**src/rtl/bus_master_if.sv**
```systemverilog
// rtl/bus_master_if.sv - single-word bus requester: arbitrate, one-cycle address strobe, wait for ready or time out
// Every output is a flop loaded from the next-state decode, so the bus sees clean edges.
module bus_master_if #(
   parameter int ADDR_W  = 30,
   parameter int DATA_W  = 32,
   parameter int TIMEOUT = 255
) (
   input  logic              clk,
   input  logic              reset,
   input  logic              core_req,
   input  logic              core_rw,
   input  logic [ADDR_W-1:0] core_addr,
   input  logic [DATA_W-1:0] core_wr_data,
   output logic [DATA_W-1:0] core_rd_data,
   output logic              core_busy,
   output logic              core_done,
   output logic              core_err,
   output logic              req_,
   input  logic              grnt_,
   output logic [ADDR_W-1:0] bus_addr,
   output logic              bus_as_,
   output logic              bus_rw,
   output logic [DATA_W-1:0] bus_wr_data,
   input  logic [DATA_W-1:0] bus_rd_data,
   input  logic              rdy_
);

   localparam int CNT_W = $clog2(TIMEOUT + 1);

   typedef enum logic [1:0] {S_IDLE, S_REQ, S_ADDR, S_WAIT} state_t;

   state_t              state, state_nxt;
   logic                lat_rw, lat_rw_nxt;
   logic [ADDR_W-1:0]   lat_addr, lat_addr_nxt;
   logic [DATA_W-1:0]   lat_wdata, lat_wdata_nxt;
   logic [CNT_W-1:0]    cnt, cnt_nxt, cnt_inc;
   logic [DATA_W-1:0]   rd_nxt;
   logic                done_nxt, err_nxt;
   logic                busy_nxt, as_nxt, rw_nxt;
   logic [ADDR_W-1:0]   addr_nxt;
   logic [DATA_W-1:0]   wdata_nxt;

   assign cnt_inc = cnt + CNT_W'(1);

   always_comb begin
      state_nxt     = state;
      lat_rw_nxt    = lat_rw;
      lat_addr_nxt  = lat_addr;
      lat_wdata_nxt = lat_wdata;
      cnt_nxt       = cnt;
      rd_nxt        = core_rd_data;
      done_nxt      = 1'b0;
      err_nxt       = 1'b0;

      case (state)
         S_IDLE: begin
            if (core_req) begin
               lat_rw_nxt    = core_rw;
               lat_addr_nxt  = core_addr;
               lat_wdata_nxt = core_wr_data;
               state_nxt     = S_REQ;
            end
         end
         S_REQ: begin
            if (!grnt_) state_nxt = S_ADDR;
         end
         S_ADDR: begin
            cnt_nxt   = '0;
            state_nxt = S_WAIT;
         end
         S_WAIT: begin
            cnt_nxt = cnt_inc;
            if (!rdy_) begin
               if (lat_rw) rd_nxt = bus_rd_data;
               done_nxt  = 1'b1;
               state_nxt = S_IDLE;
            end else if (cnt_inc == CNT_W'(TIMEOUT)) begin
               // exactly TIMEOUT waiting cycles without ready have elapsed
               err_nxt   = 1'b1;
               state_nxt = S_IDLE;
            end
         end
         default: state_nxt = S_IDLE;
      endcase

      busy_nxt  = (state_nxt != S_IDLE);
      as_nxt    = (state_nxt != S_ADDR);
      addr_nxt  = (state_nxt == S_ADDR) ? lat_addr_nxt  : '0;
      rw_nxt    = (state_nxt == S_ADDR) ? lat_rw_nxt    : 1'b1;
      wdata_nxt = (state_nxt == S_ADDR) ? lat_wdata_nxt : '0;
   end

   always_ff @(posedge clk) begin
      if (reset) begin
         state        <= S_IDLE;
         lat_rw       <= 1'b1;
         lat_addr     <= '0;
         lat_wdata    <= '0;
         cnt          <= '0;
         core_rd_data <= '0;
         core_busy    <= 1'b0;
         core_done    <= 1'b0;
         core_err     <= 1'b0;
         req_         <= 1'b1;
         bus_as_      <= 1'b1;
         bus_rw       <= 1'b1;
         bus_addr     <= '0;
         bus_wr_data  <= '0;
      end else begin
         state        <= state_nxt;
         lat_rw       <= lat_rw_nxt;
         lat_addr     <= lat_addr_nxt;
         lat_wdata    <= lat_wdata_nxt;
         cnt          <= cnt_nxt;
         core_rd_data <= rd_nxt;
         core_busy    <= busy_nxt;
         core_done    <= done_nxt;
         core_err     <= err_nxt;
         // ownership is held for the whole transaction, so req_ simply tracks busy
         req_         <= !busy_nxt;
         bus_as_      <= as_nxt;
         bus_rw       <= rw_nxt;
         bus_addr     <= addr_nxt;
         bus_wr_data  <= wdata_nxt;
      end
   end

endmodule

```
**config.mk**
```make
export PLATFORM = asap7
export DESIGN_NAME = bus_master_if
export DESIGN_NICKNAME = d
export VERILOG_FILES = /design/src/rtl/bus_master_if.sv
export SDC_FILE = /design/constraint.sdc
export NUM_CORES = 1
export LEC_CHECK = 0
export ABC_AREA = 0
export BUFFER_PORTS_ARGS = -buffer_cell BUFx2_ASAP7_75t_R
export CELL_PAD_IN_SITES_DETAIL_PLACEMENT = 2
export CELL_PAD_IN_SITES_GLOBAL_PLACEMENT = 2
export CORE_ASPECT_RATIO = 0.75
export CORE_MARGIN = 1
export CORE_UTILIZATION = 35
export CORNER = BC
export CTS_CLUSTER_DIAMETER = 50
export CTS_CLUSTER_SIZE = 8
export DETAILED_ROUTE_END_ITERATION = 10
export PLACE_DENSITY = 0.8
export REMOVE_ABC_BUFFERS = 1
export SYNTH_ARGS = -nofsm -noshare
export SYNTH_HDL_FRONTEND = slang
export SYNTH_SLANG_ARGS = --single-unit
```
**constraint.sdc**
```tcl
# times in ps, capacitances in fF
create_clock -name clk -period 202 [get_ports clk]
set_clock_uncertainty 15 [all_clocks]
set_input_delay 40.4 -clock clk [delete_from_list [all_inputs] [get_ports clk]]
set_output_delay 40.4 -clock clk [all_outputs]
set_load 2 [all_outputs]
```
==> Yosys cells after proc, flatten, opt, wreduce, memory -nomap -nowiden <==
Index checks and enable logic that the tools add are counted.
{ "classes": {"bitwise": 3, "reduce_logical": 8, "eq_ne": 6, "add_sub_neg": 1, "muxes": 14} }
{ "op_table": {"columns": ["operator", "n"], "rows": [
  ["32-bit two-way mux", 2],
  ["30-bit two-way mux", 2],
  ["8-bit one-hot mux with 2 select lines", 1],
  ["8-bit by 1-bit adder with 8-bit output, second input constant", 1],
  ["8-bit == test, second input constant", 1],
  ["2-bit two-way mux", 4],
  ["2-bit one-hot mux with 4 select lines", 1],
  ["2-bit == test, second input constant", 3],
  ["1-bit two-way mux", 4],
  ["2-bit nonzero test", 2],
  ["2-bit OR reduction", 2],
  ["1-bit NOT", 3],
  ["3-bit AND reduction", 1],
  ["3-bit OR reduction", 1],
  ["2-bit by 1-bit == test with 1-bit output, second input constant", 1],
  ["2-bit logical NOT", 1],
  ["2-bit != test, second input constant", 1],
  ["1-bit logical NOT", 1]
]} }
{ "totals": {"input_bits": 100, "wordCells": 46, "register_bits": 173} }

==> Logic depth before layout (Yosys ltp) <==
Gate-level depths: netlist (run 1).
{ "logic_depth": {"ltp_word": 8, "mapped_depth": 8} }

==> Least setup slack after synthesis (run 1) <==
No wires, ideal clock.
{ "synth_timing": {"kind": "reg2reg", "start": "reg state[1]", "end": "reg core_rd_data[20]", "slack_ps": 7.4, "path_stages_with_launch": 8, "t_arrival_ps": 164.4, "t_required_ps": 171.8, "period_less_slack_ps": 194.6, "cell_sequence": "DFFHQNx1 > BUFx6f > OR2x2 > OR3x1 > BUFx3 > BUFx6f > NAND2x1 > OA211x2"} }
{ "synth_between": {"elab_chain_cells": 2} }
{ "synth_rtl": {"columns": ["element", "line", "text"], "rows": [
  ["from (decl)", "32", "state_t state, state_nxt;"],
  ["from (signal assigned)", "110", "state <= state_nxt;"],
  ["2-bit == test", "55", "case (state)"],
  ["3-bit AND reduction (no line)", null, null],
  ["to (signal assigned)", "115", "core_rd_data <= rd_nxt;"],
  ["to (decl)", "14", "output logic [DATA_W-1:0] core_rd_data,"]
]} }
Every way passes these cells.
A chain may end at the register's enable or synchronous reset.

==> Worst setup path in the final report (run 1) <==
{ "layout_timing": {"start": "reg state[1]", "end": "reg core_rd_data[13]"} }
Same word-level chain as after synthesis.

==> results.yml, run 1 <==
status:
  outcome: "finished, final reports clean"
clock_network:
  clock_latency_ps: 64
  root_buffer: "BUFx4"
  path_clk_slew_ps: 18
  cts_tree: "built"
  clockBufferDepth: 2
  htreeDepth: 4
  postCtsSetupBuffers: 0
  cts_made_buffers: 17
  numClockSinks: 173
final_layout:
  fin_nets: 1124
  layout-drive-gt1-share: 0.596
  diodes: 0
  area_delta_synth_final_pct: 25.7
timing:
  worst_slew_pin_slew_ps: 111
  setup_slack_ps: 5.43
  setup_violations: 0
  hold_viol_final: 0
  period_needed_ps: 197
  finalCritPeriodShare: 0.973
  drv_slew: 0
  relSlewSlack: 0.654
  fmax_mhz: 5090
worst_hold_path:
  hold_class: "input pin to flip-flop"
floorplan:
  start_util: 0.355
  core_um2: 287
  io-pin-count: 200
  rows: 54
  dieArea_um2: 364
  die-height_um: 16.8
  die_x_um: 21.7
power:
  p_leak_nw: 81.0
  vdd.ir_drop.worst_v: 0.00764
  finalPower_w: 0.00358
  power_density_nw_per_um2: 27900
place:
  place_congestion: 0.540
  pre_cts_ws_ps: 4.04
  hpwl_um: 1560
  io_buffers: 199
drt:
  remaining_drc_errors: 0
  routed_wl_um: 2720
  avgRoutedWirePerCell_um: 2.38
  first_pass_iters: 2
  vias: 7476
  vias_per_cell: 6.53
  drt-initial-drc-count: 153
  antenna_left: 0
critical_path:
  critPathLaunchType: "flip-flop"
  critical_path_class: "flip-flop to flip-flop"
  cp-end-kind: "flip-flop"
  critPathRequiredTime_ps: 242
  worstPathArrival_ps: 236
  critPathMaxFanout: 17
synthesis:
  synth_area_per_cell_um2: 0.145
  synth-warning-count: 1
  synthTopCellsByArea: "DFFHQNx1 (50%), OA211x2 (11%), BUFx6f (8.9%)"
  synth-seq-cells: 173
  synth_cells: 704
  seq_area_frac_synth: 0.495
  yosys.area.top_type: "DFFHQNx1"
  synth.distinct_cells: 28
  synth_area_um2: 102
  yosys.area.top_type_share: 0.495
global_routing:
  grt_pass1_vias: 7713
  grt_pass1_wl_um: 4140
  grt_start_max_net_pins: 64
  grt-ovfl-total: 0
  grt_use_total: 0.0902
run:
  cap_violations: 0
placed cells by master, fill, tap and decap left out, types with 2 or more instances in the layout:
| cell | n |
|---|---|
| BUFx6f | 14 |
| AND3x1 | 4 |
| NOR2x1 | 4 |
| BUFx4f | 3 |
| OR4x1 | 4 |
| OAI21x1 | 3 |
| AND4x2 | 50 |
| OR2x2 | 6 |
| AND4x1 | 12 |
| DFFHQNx1 | 171 |
| XOR2x2 | 3 |
| NAND2x1 | 99 |
| AO21x1 | 4 |
| OA211x2 | 95 |
| DFFHQNx2 | 2 |
| BUFx10 | 16 |
| BUFx12 | 3 |
| OA21x2 | 3 |
| INVx1 | 108 |
| OR3x1 | 6 |
| BUFx2 | 395 |
| BUFx24 | 2 |
| INVx3 | 2 |
| BUFx3 | 9 |
| AND2x2 | 4 |
| INVx5 | 3 |
critical path, cell delays in order (launching register included):
cell,delay (ps)
DFFHQNx2,53
OR2x2,22
OR3x2,37
BUFx6f,25
NAND2x1,10
OA211x2,20
power breakdown:
group          total, W  leakage [nW]  internal, W  switching (W)
Clock           0.00129          5.59     0.000754       0.000533
Sequential      0.00156          28.2      0.00150      0.0000630
Combinational  0.000729          47.2     0.000356       0.000373
Total           0.00358          81.0      0.00261       0.000970
registers in the layout (all words and copies together) (netlist names):
signal,flops
lat_rw,1
lat_addr,30
req_,1
bus_as_,1
core_rd_data,32
core_done,1
core_busy,1
lat_wdata,32
core_err,1
state,2
bus_rw,1
bus_addr,30
bus_wr_data,32
cnt,8
through the flow:
step                hold slack (ps)  setup TNS (ps)  std cells   util  area, µm²
floorplan                      20.1          -44870        587      -       87.2
global placement               30.5               0        918  0.376        108
detailed placement             31.2               0        918  0.376        108
CTS                           -9.81               0       1142  0.446        128
global route                  0.547          -0.326       1145  0.447        128
finish                         3.64               0       1145  0.447        128
cell usage after synthesis:
master / count
BUFx2: 32
OR2x2: 6
BUFx3: 14
OA211x2: 95
AND4x1: 12
AO33x2: 1
BUFx4f: 2
NAND3x2: 1
OR4x1: 4
AND2x2: 4
DFFHQNx1: 173
NOR3x1: 1
AND5x1: 1
NAND2x1: 99
BUFx12f: 7
INVx1: 109
XNOR2x2: 1
NOR2x1: 4
AND3x1: 4
OR5x1: 1
XOR2x2: 3
OAI21x1: 3
OR3x1: 7
AOI21x1: 1
BUFx6f: 62
AO21x1: 4
OA21x2: 3
AND4x2: 50
routing by layer:
layer  track usage  wire (µm)
M6               0          0
M3           0.186       1310
M5          0.0270        111
M2           0.191       1100
M4          0.0355        203
M7               0          0
layout make-up:
| cell class | count | area, µm² |
|---|---|---|
| fill | 1809 | 159 |
| tap | 108 | 3.15 |
| sequential | 173 | 50.5 |
| multi-input combinational | 305 | 32.0 |
| inverter | 109 | 4.78 |
| clock inverter | 7 | 0.714 |
| timing repair buffer | 418 | 31.7 |
| clock buffer | 25 | 5.25 |
worst paths after layout:
path                  startpoint                             to  slack (ps)  cells past startpoint
max          state[1]$_SDFF_PP0_  core_rd_data[13]$_SDFFE_PP0P_           5                      5
min              bus_rd_data[19]  core_rd_data[19]$_SDFFE_PP0P_           4                      4
max reg2reg  state[1]$_SDFF_PP0_  core_rd_data[13]$_SDFFE_PP0P_           5                      5
min reg2reg  cnt[7]$_SDFFE_PP0P_            cnt[7]$_SDFFE_PP0P_          32                      2
timing repair:
| item | in CTS | in global routing |
|---|---|---|
| endpoints found under the setup margin | 0 | 5 |
| hold endpoints to repair | 166 | 4 |
| hold buffers | 192 | 2 |
| resized for setup | 0 | 2 |
cell families (layout without fill, tap and decap cells):
| group | count (synthesis) | count (layout) | share of synthesized area |
|---|---|---|---|
| xor gates and xnor gates | 4 | 4 | 0.00630 |
| AOI/OAI and AO/OA | 107 | 107 | 0.121 |
| buffers and inverters | 226 | 559 | 0.191 |
| DFF | 173 | 173 | 0.495 |
| and+or+nand+nor | 194 | 194 | 0.186 |
No activity file was read; power rests on OpenSTA's default activity.
==> inputs of run 2 (changes only) <==
--- a/config.mk
+++ b/config.mk
@@ -16,6 +16,8 @@
 export CTS_CLUSTER_DIAMETER = 50
 export CTS_CLUSTER_SIZE = 8
 export DETAILED_ROUTE_END_ITERATION = 10
+export GPL_TIMING_DRIVEN = 0
+export MAX_ROUTING_LAYER = M5
 export PLACE_DENSITY = 0.8
 export REMOVE_ABC_BUFFERS = 1
 export SYNTH_ARGS = -nofsm -noshare
==> run 2 against run 1 <==
Net effect:
- the flow now finishes with violations (setup timing)
- clock power fell by 10%
- maximum frequency down 13%
- cell count grew 1.8%
- clock-buffer cell count decreased by 5
- combinational power is 27% higher
- design area grew 4.0%
- non-clock buffer count grew 19
- via count grew 3.7%
- highest routed layer unchanged
==> results.yml, run 2 (synthesis gave the netlist of run 1 again) <==
status:
  outcome: "complete, but fails checks"
  violations: "setup timing"
place:
  io_buffers: 199
  hpwl_um: 1470
  place_congestion: 0.573
  dp_cells: 902
  pre_cts_ws_ps: -117
power:
  internal-power_w: 0.00258
  finalPower_w: 0.00365
  swShare: 0.292
  p_leak_nw: 86.9
  power_frac_seq: 0.428
  clock_power_share: 0.318
  vdd.ir_drop.worst_v: 0.00619
  power_density_nw_per_um2: 27400
  p_switching_w: 0.00107
  pwr-share-comb: 0.254
global_routing:
  use_m2: 0.203
  grt_pass1_wl_um: 4430
  m3_usage: 0.207
  top_usage_layer: "M3"
  grt-ovfl-total: 0
  grt_start_max_net_pins: 53
  grt_pass1_vias: 7884
  grt_use_m4: 0.0356
  grt_use_total: 0.127
clock_network:
  cts_tree: "built"
  clockBufferDepth: 2
  cts_made_buffers: 17
  root_buffer: "BUFx4"
  numClockSinks: 173
  path_clk_slew_ps: 15
  htreeDepth: 4
  clock_latency_ps: 65
timing:
  drv_slew: 0
  period_needed_ps: 225
  finalCritPeriodShare: 1.11
  hold_viol_final: 0
  relSlewSlack: 0.682
  worst_slew_pin_slew_ps: 102
  setup_slack_ps: -23.1
  setup_violations: 74
  rsz0062_at_grt: "true"
  fmax_mhz: 4440
drt:
  vias: 7753
  routed_wl_um: 3070
  first_pass_iters: 3
  remaining_drc_errors: 0
  vias_per_cell: 6.65
  avgRoutedWirePerCell_um: 2.63
  drt-initial-drc-count: 151
  antenna_left: 0
floorplan:
  dieArea_um2: 364
  io-pin-count: 200
  die-height_um: 16.8
  core_um2: 287
  rows: 54
  die_x_um: 21.7
  start_util: 0.355
critical_path:
  worstPathArrival_ps: 265
  critPathRequiredTime_ps: 242
  cp-end-kind: "flip-flop"
  critPathMaxFanout: 43
  critPathLaunchType: "flip-flop"
  critical_path_class: "flip-flop to flip-flop"
final_layout:
  fillers: 1812
  post_layout_nonfiller_instances: 1166
  layout-drive-gt1-share: 0.612
  reg.largest.list: "bus_wr_data x32, core_rd_data x32, lat_wdata x32"
  area_delta_synth_final_pct: 30.7
  diodes: 0
  layout_commonest_cell: "BUFx2"
  fin_nets: 1145
  final_cell_mix: "BUFx2 (397), DFFHQNx1 (171), INVx1 (106), OA211x2 (95), NAND2x1 (93)"
  fin_util: 0.464
run:
  cap_violations: 0
worst_hold_path:
  hold_class: "input pin to flip-flop"
==> run 2: cell count changes in the layout (fill, tap and decap cells not counted), moves of 3 or more <==
cell     previous run  this run
BUFx16f             0         8
NAND2x1            99        93
NAND2x2             0         6
BUFx12f             0         5
BUFx6f             14         9
BUFx12              3         0
BUFx3               9        12
==> run 2: final timing paths <==
path | cells after the start | from | slack (ps) | endpoint
setup / recovery | 5 | state[1]$_SDFF_PP0_ | -23 | core_rd_data[27]$_SDFFE_PP0P_
hold / removal | 4 | core_rw | 4 | lat_rw$_SDFF_PP1_
setup reg to reg | 5 | state[1]$_SDFF_PP0_ | -23 | core_rd_data[27]$_SDFFE_PP0P_
hold reg to reg | 2 | cnt[7]$_SDFFE_PP0P_ | 32 | cnt[7]$_SDFFE_PP0P_
==> run 2: critical path, cell delays in order (launching register included) <==
cell,delay (ps)
DFFHQNx3,50
OR2x2,27
OR3x4,40
BUFx16f,20
NAND2x1,16
OA211x2,22
==> run 2: per-stage QoR <==
| stage | hold WS (ps) | TNS (ps) | cell area, µm² |
|---|---|---|---|
| after floorplan | 20.1 | -44870 | 87.2 |
| after global placement | 30.5 | -65258 | 105 |
| after detailed placement | 31.4 | -12489 | 107 |
| after CTS | -17.6 | -5.35 | 130 |
| after global routing | 0.490 | -627 | 133 |
| final | 3.65 | -565 | 133 |
==> run 2: layout make-up <==
| type | instances | area (µm²) | share of cell area |
|---|---|---|---|
| inverter | 109 | 4.83 | 0.0363 |
| timing repair buffer | 437 | 36.2 | 0.272 |
| tap | 108 | 3.15 | 0.0237 |
| sequential | 173 | 50.5 | 0.379 |
| clock buffer | 20 | 3.99 | 0.0300 |
| clock inverter | 12 | 1.65 | 0.0124 |
| multi-input combinational | 307 | 32.8 | 0.246 |
==> run 2: routing by layer <==
layer | vias up | wire length, µm
M1 | 2937 | -
M2 | 4241 | 1180
M3 | 436 | 1540
M4 | 139 | 249
M5 | 0 | 108
M6 | 0 | 0
M7 | - | 0
==> run 2: power by group through the flow <==
stage | combinational (W) | clock [W] | sequential, W
final | 0.000925 | 0.00116 | 0.00156
after global routing | 0.000961 | 0.00121 | 0.00157
after CTS | 0.000814 | 0.00117 | 0.00156
after detailed placement | 0.000628 | 0 | 0.00162
after global placement | 0.000654 | 0 | 0.00164
after floorplan | 0.000476 | 0 | 0.00162
==> run 2: repair_timing <==
| action | CTS | global route |
|---|---|---|
| setup endpoints to repair | 167 | 95 |
| cloned | 7 | 10 |
| pin swaps | 3 | 9 |
| setup buffers | 10 | 9 |
| resized for setup | 15 | 25 |
| hold endpoints to repair | 166 | 7 |
| hold buffers | 191 | 6 |
==> inputs of run 3 (changes only) <==
==> constraint.sdc (replaced) <==
# times in ps, capacitances in fF
create_clock -name clk -period 211 [get_ports clk]
set_clock_uncertainty 15 [all_clocks]
set_input_delay 42.2 -clock clk [delete_from_list [all_inputs] [get_ports clk]]
set_output_delay 42.2 -clock clk [all_outputs]
set_load 2 [all_outputs]
==> run 3 against run 2 <==
Net effect:
- the run still ends with setup timing unresolved
- cell count decreased by 0.34%
- worst setup slack improved by 10 ps
- maximum frequency increased by 0.54%
- global-route usage decreased by 0.31 points
- register-to-register slack improved by 10 ps
- wire length decreased by 1.6%
- clock-buffer cell count unchanged
- critical path depth unchanged
- hold slack improved by 1.9 ps
- power decreased by 5.0%
- largest power group unchanged
==> results.yml, run 3 (synthesis gave the netlist of run 1 again) <==
critical_path:
  critPathRequiredTime_ps: 250
  worst-path-buf-inv: 1
  critPathMaxFanout: 43
  cp_slowest_cell: "DFFHQNx3"
  cpPeakStageDelay_ps: 50
  critical_path_class: "flip-flop to flip-flop"
  cp-end-kind: "flip-flop"
  r2r-start: "state[1]$_SDFF_PP0_"
  worstPathArrival_ps: 263
  crit_path_start: "state[1]$_SDFF_PP0_"
  path_cells: "OR2x2 -> OR3x4 -> BUFx16f -> NAND2x1 -> OA211x2"
  critPathLaunchType: "flip-flop"
  critPathTopFamily: "simple AND/OR/NAND/NOR gates"
global_routing:
  top_usage_layer: "M3"
  m3_usage: 0.203
  grt_start_max_net_pins: 53
  grt_use_m4: 0.0362
  grt-ovfl-total: 0
  grt_pass1_wl_um: 4350
  grt_use_total: 0.124
  use_m2: 0.197
  grt_pass1_vias: 7813
drt:
  antenna_left: 0
  remaining_drc_errors: 0
  drt-initial-drc-count: 124
  routed_wl_um: 3020
  avgRoutedWirePerCell_um: 2.60
  vias_per_cell: 6.72
  first_pass_iters: 3
  vias: 7808
timing:
  hold_viol_final: 0
  worst_slew_pin_slew_ps: 110
  drv_slew: 0
  rsz0062_at_grt: "true"
  fmax_mhz: 4470
  setup_slack_ps: -12.9
  relSlewSlack: 0.657
  finalCritPeriodShare: 1.06
  setup_violations: 13
  tns_ps: -103
  period_needed_ps: 224
final_layout:
  fin_nets: 1141
  area_delta_synth_final_pct: 29.9
  stdcell_area_um2: 132
  diodes: 0
  layout_commonest_cell: "BUFx2"
  reg.largest.list: "bus_wr_data x32, core_rd_data x32, lat_wdata x32"
  final_cell_mix: "BUFx2 (396), DFFHQNx1 (171), INVx1 (106), OA211x2 (95), NAND2x1 (88)"
  fillers: 1795
  layout-drive-gt1-share: 0.615
clock_network:
  path_clk_slew_ps: 15
  htreeDepth: 4
  clock_latency_ps: 64
  numClockSinks: 173
  cts_made_buffers: 17
  cts_tree: "built"
  clockBufferDepth: 2
  root_buffer: "BUFx4"
floorplan:
  dieArea_um2: 364
  rows: 54
  start_util: 0.355
  die-height_um: 16.8
  core_um2: 287
  io-pin-count: 200
  die_x_um: 21.7
power:
  power_density_nw_per_um2: 26200
  vdd.ir_drop.worst_v: 0.00792
  p_leak_nw: 85.8
place:
  place_congestion: 0.573
  placed_cell_area_um2: 107
  hpwl_um: 1470
  io_buffers: 199
run:
  cap_violations: 0
worst_hold_path:
  hold_class: "input pin to flip-flop"
  min-delay-start: "core_rw"
status:
  outcome: "complete, but fails checks"
  violations: "setup timing"
run 3: repair_timing:
item / in CTS / in global routing
pin swaps: 2 / 7
setup buffers: 9 / 14
hold endpoints to repair: 166 / 7
endpoints found under the setup margin: 165 / 50
hold buffers: 190 / 6
gates cloned: 3 / 6
gates resized for setup: 7 / 27
run 3: layer usage:
| layer | routed length [µm] | vias up |
|---|---|---|
| M1 | - | 2930 |
| M2 | 1160 | 4322 |
| M3 | 1520 | 422 |
| M4 | 248 | 134 |
| M5 | 96 | 0 |
| M6 | 0 | 0 |
| M7 | 0 | - |
run 3: cell type report:
type	instances	area (µm²)	area share
clock buffers	20	3.99	0.0302
clock inverters	12	1.65	0.0124
inverters	109	4.86	0.0367
multi-input cells	307	33.1	0.250
flip-flops and latches	173	50.5	0.381
well taps	108	3.15	0.0238
repair buffers	433	35.2	0.266
run 3: per-stage QoR:
stage | cells | setup WS [ps] | total power (W) | util | hold slack (ps)
3_5_place_dp | 902 | -108 | 0.00215 | 0.375 | 31.4
3_3_place_gp | 894 | -424 | 0.00219 | 0.366 | 30.5
2_1_floorplan | 587 | -284 | 0.00201 | - | 21.9
5_1_grt | 1162 | -3.29 | 0.00355 | 0.462 | 2.61
4_1_cts | 1136 | 0.500 | 0.00335 | 0.448 | -15.8
6_report | 1162 | -12.9 | 0.00347 | 0.462 | 5.53
run 3: final timing paths:
path	end	slack, ps	cells past startpoint
setup / recovery	core_rd_data[27]$_SDFFE_PP0P_	-13	5
hold / removal	lat_rw$_SDFF_PP1_	6	4
setup reg to reg	core_rd_data[27]$_SDFFE_PP0P_	-13	5
hold reg to reg	cnt[7]$_SDFFE_PP0P_	33	2
run 3: power by group:
part           internal [W]  switching [W]
Sequential          0.00143      0.0000624
Clock              0.000572       0.000543
Combinational      0.000444       0.000413
Total               0.00245        0.00102
run 3: worst min-delay path, cell delays in order:
cell    delay [ps]
BUFx2           11
BUFx2           12
OA21x2          16
OR2x2           15
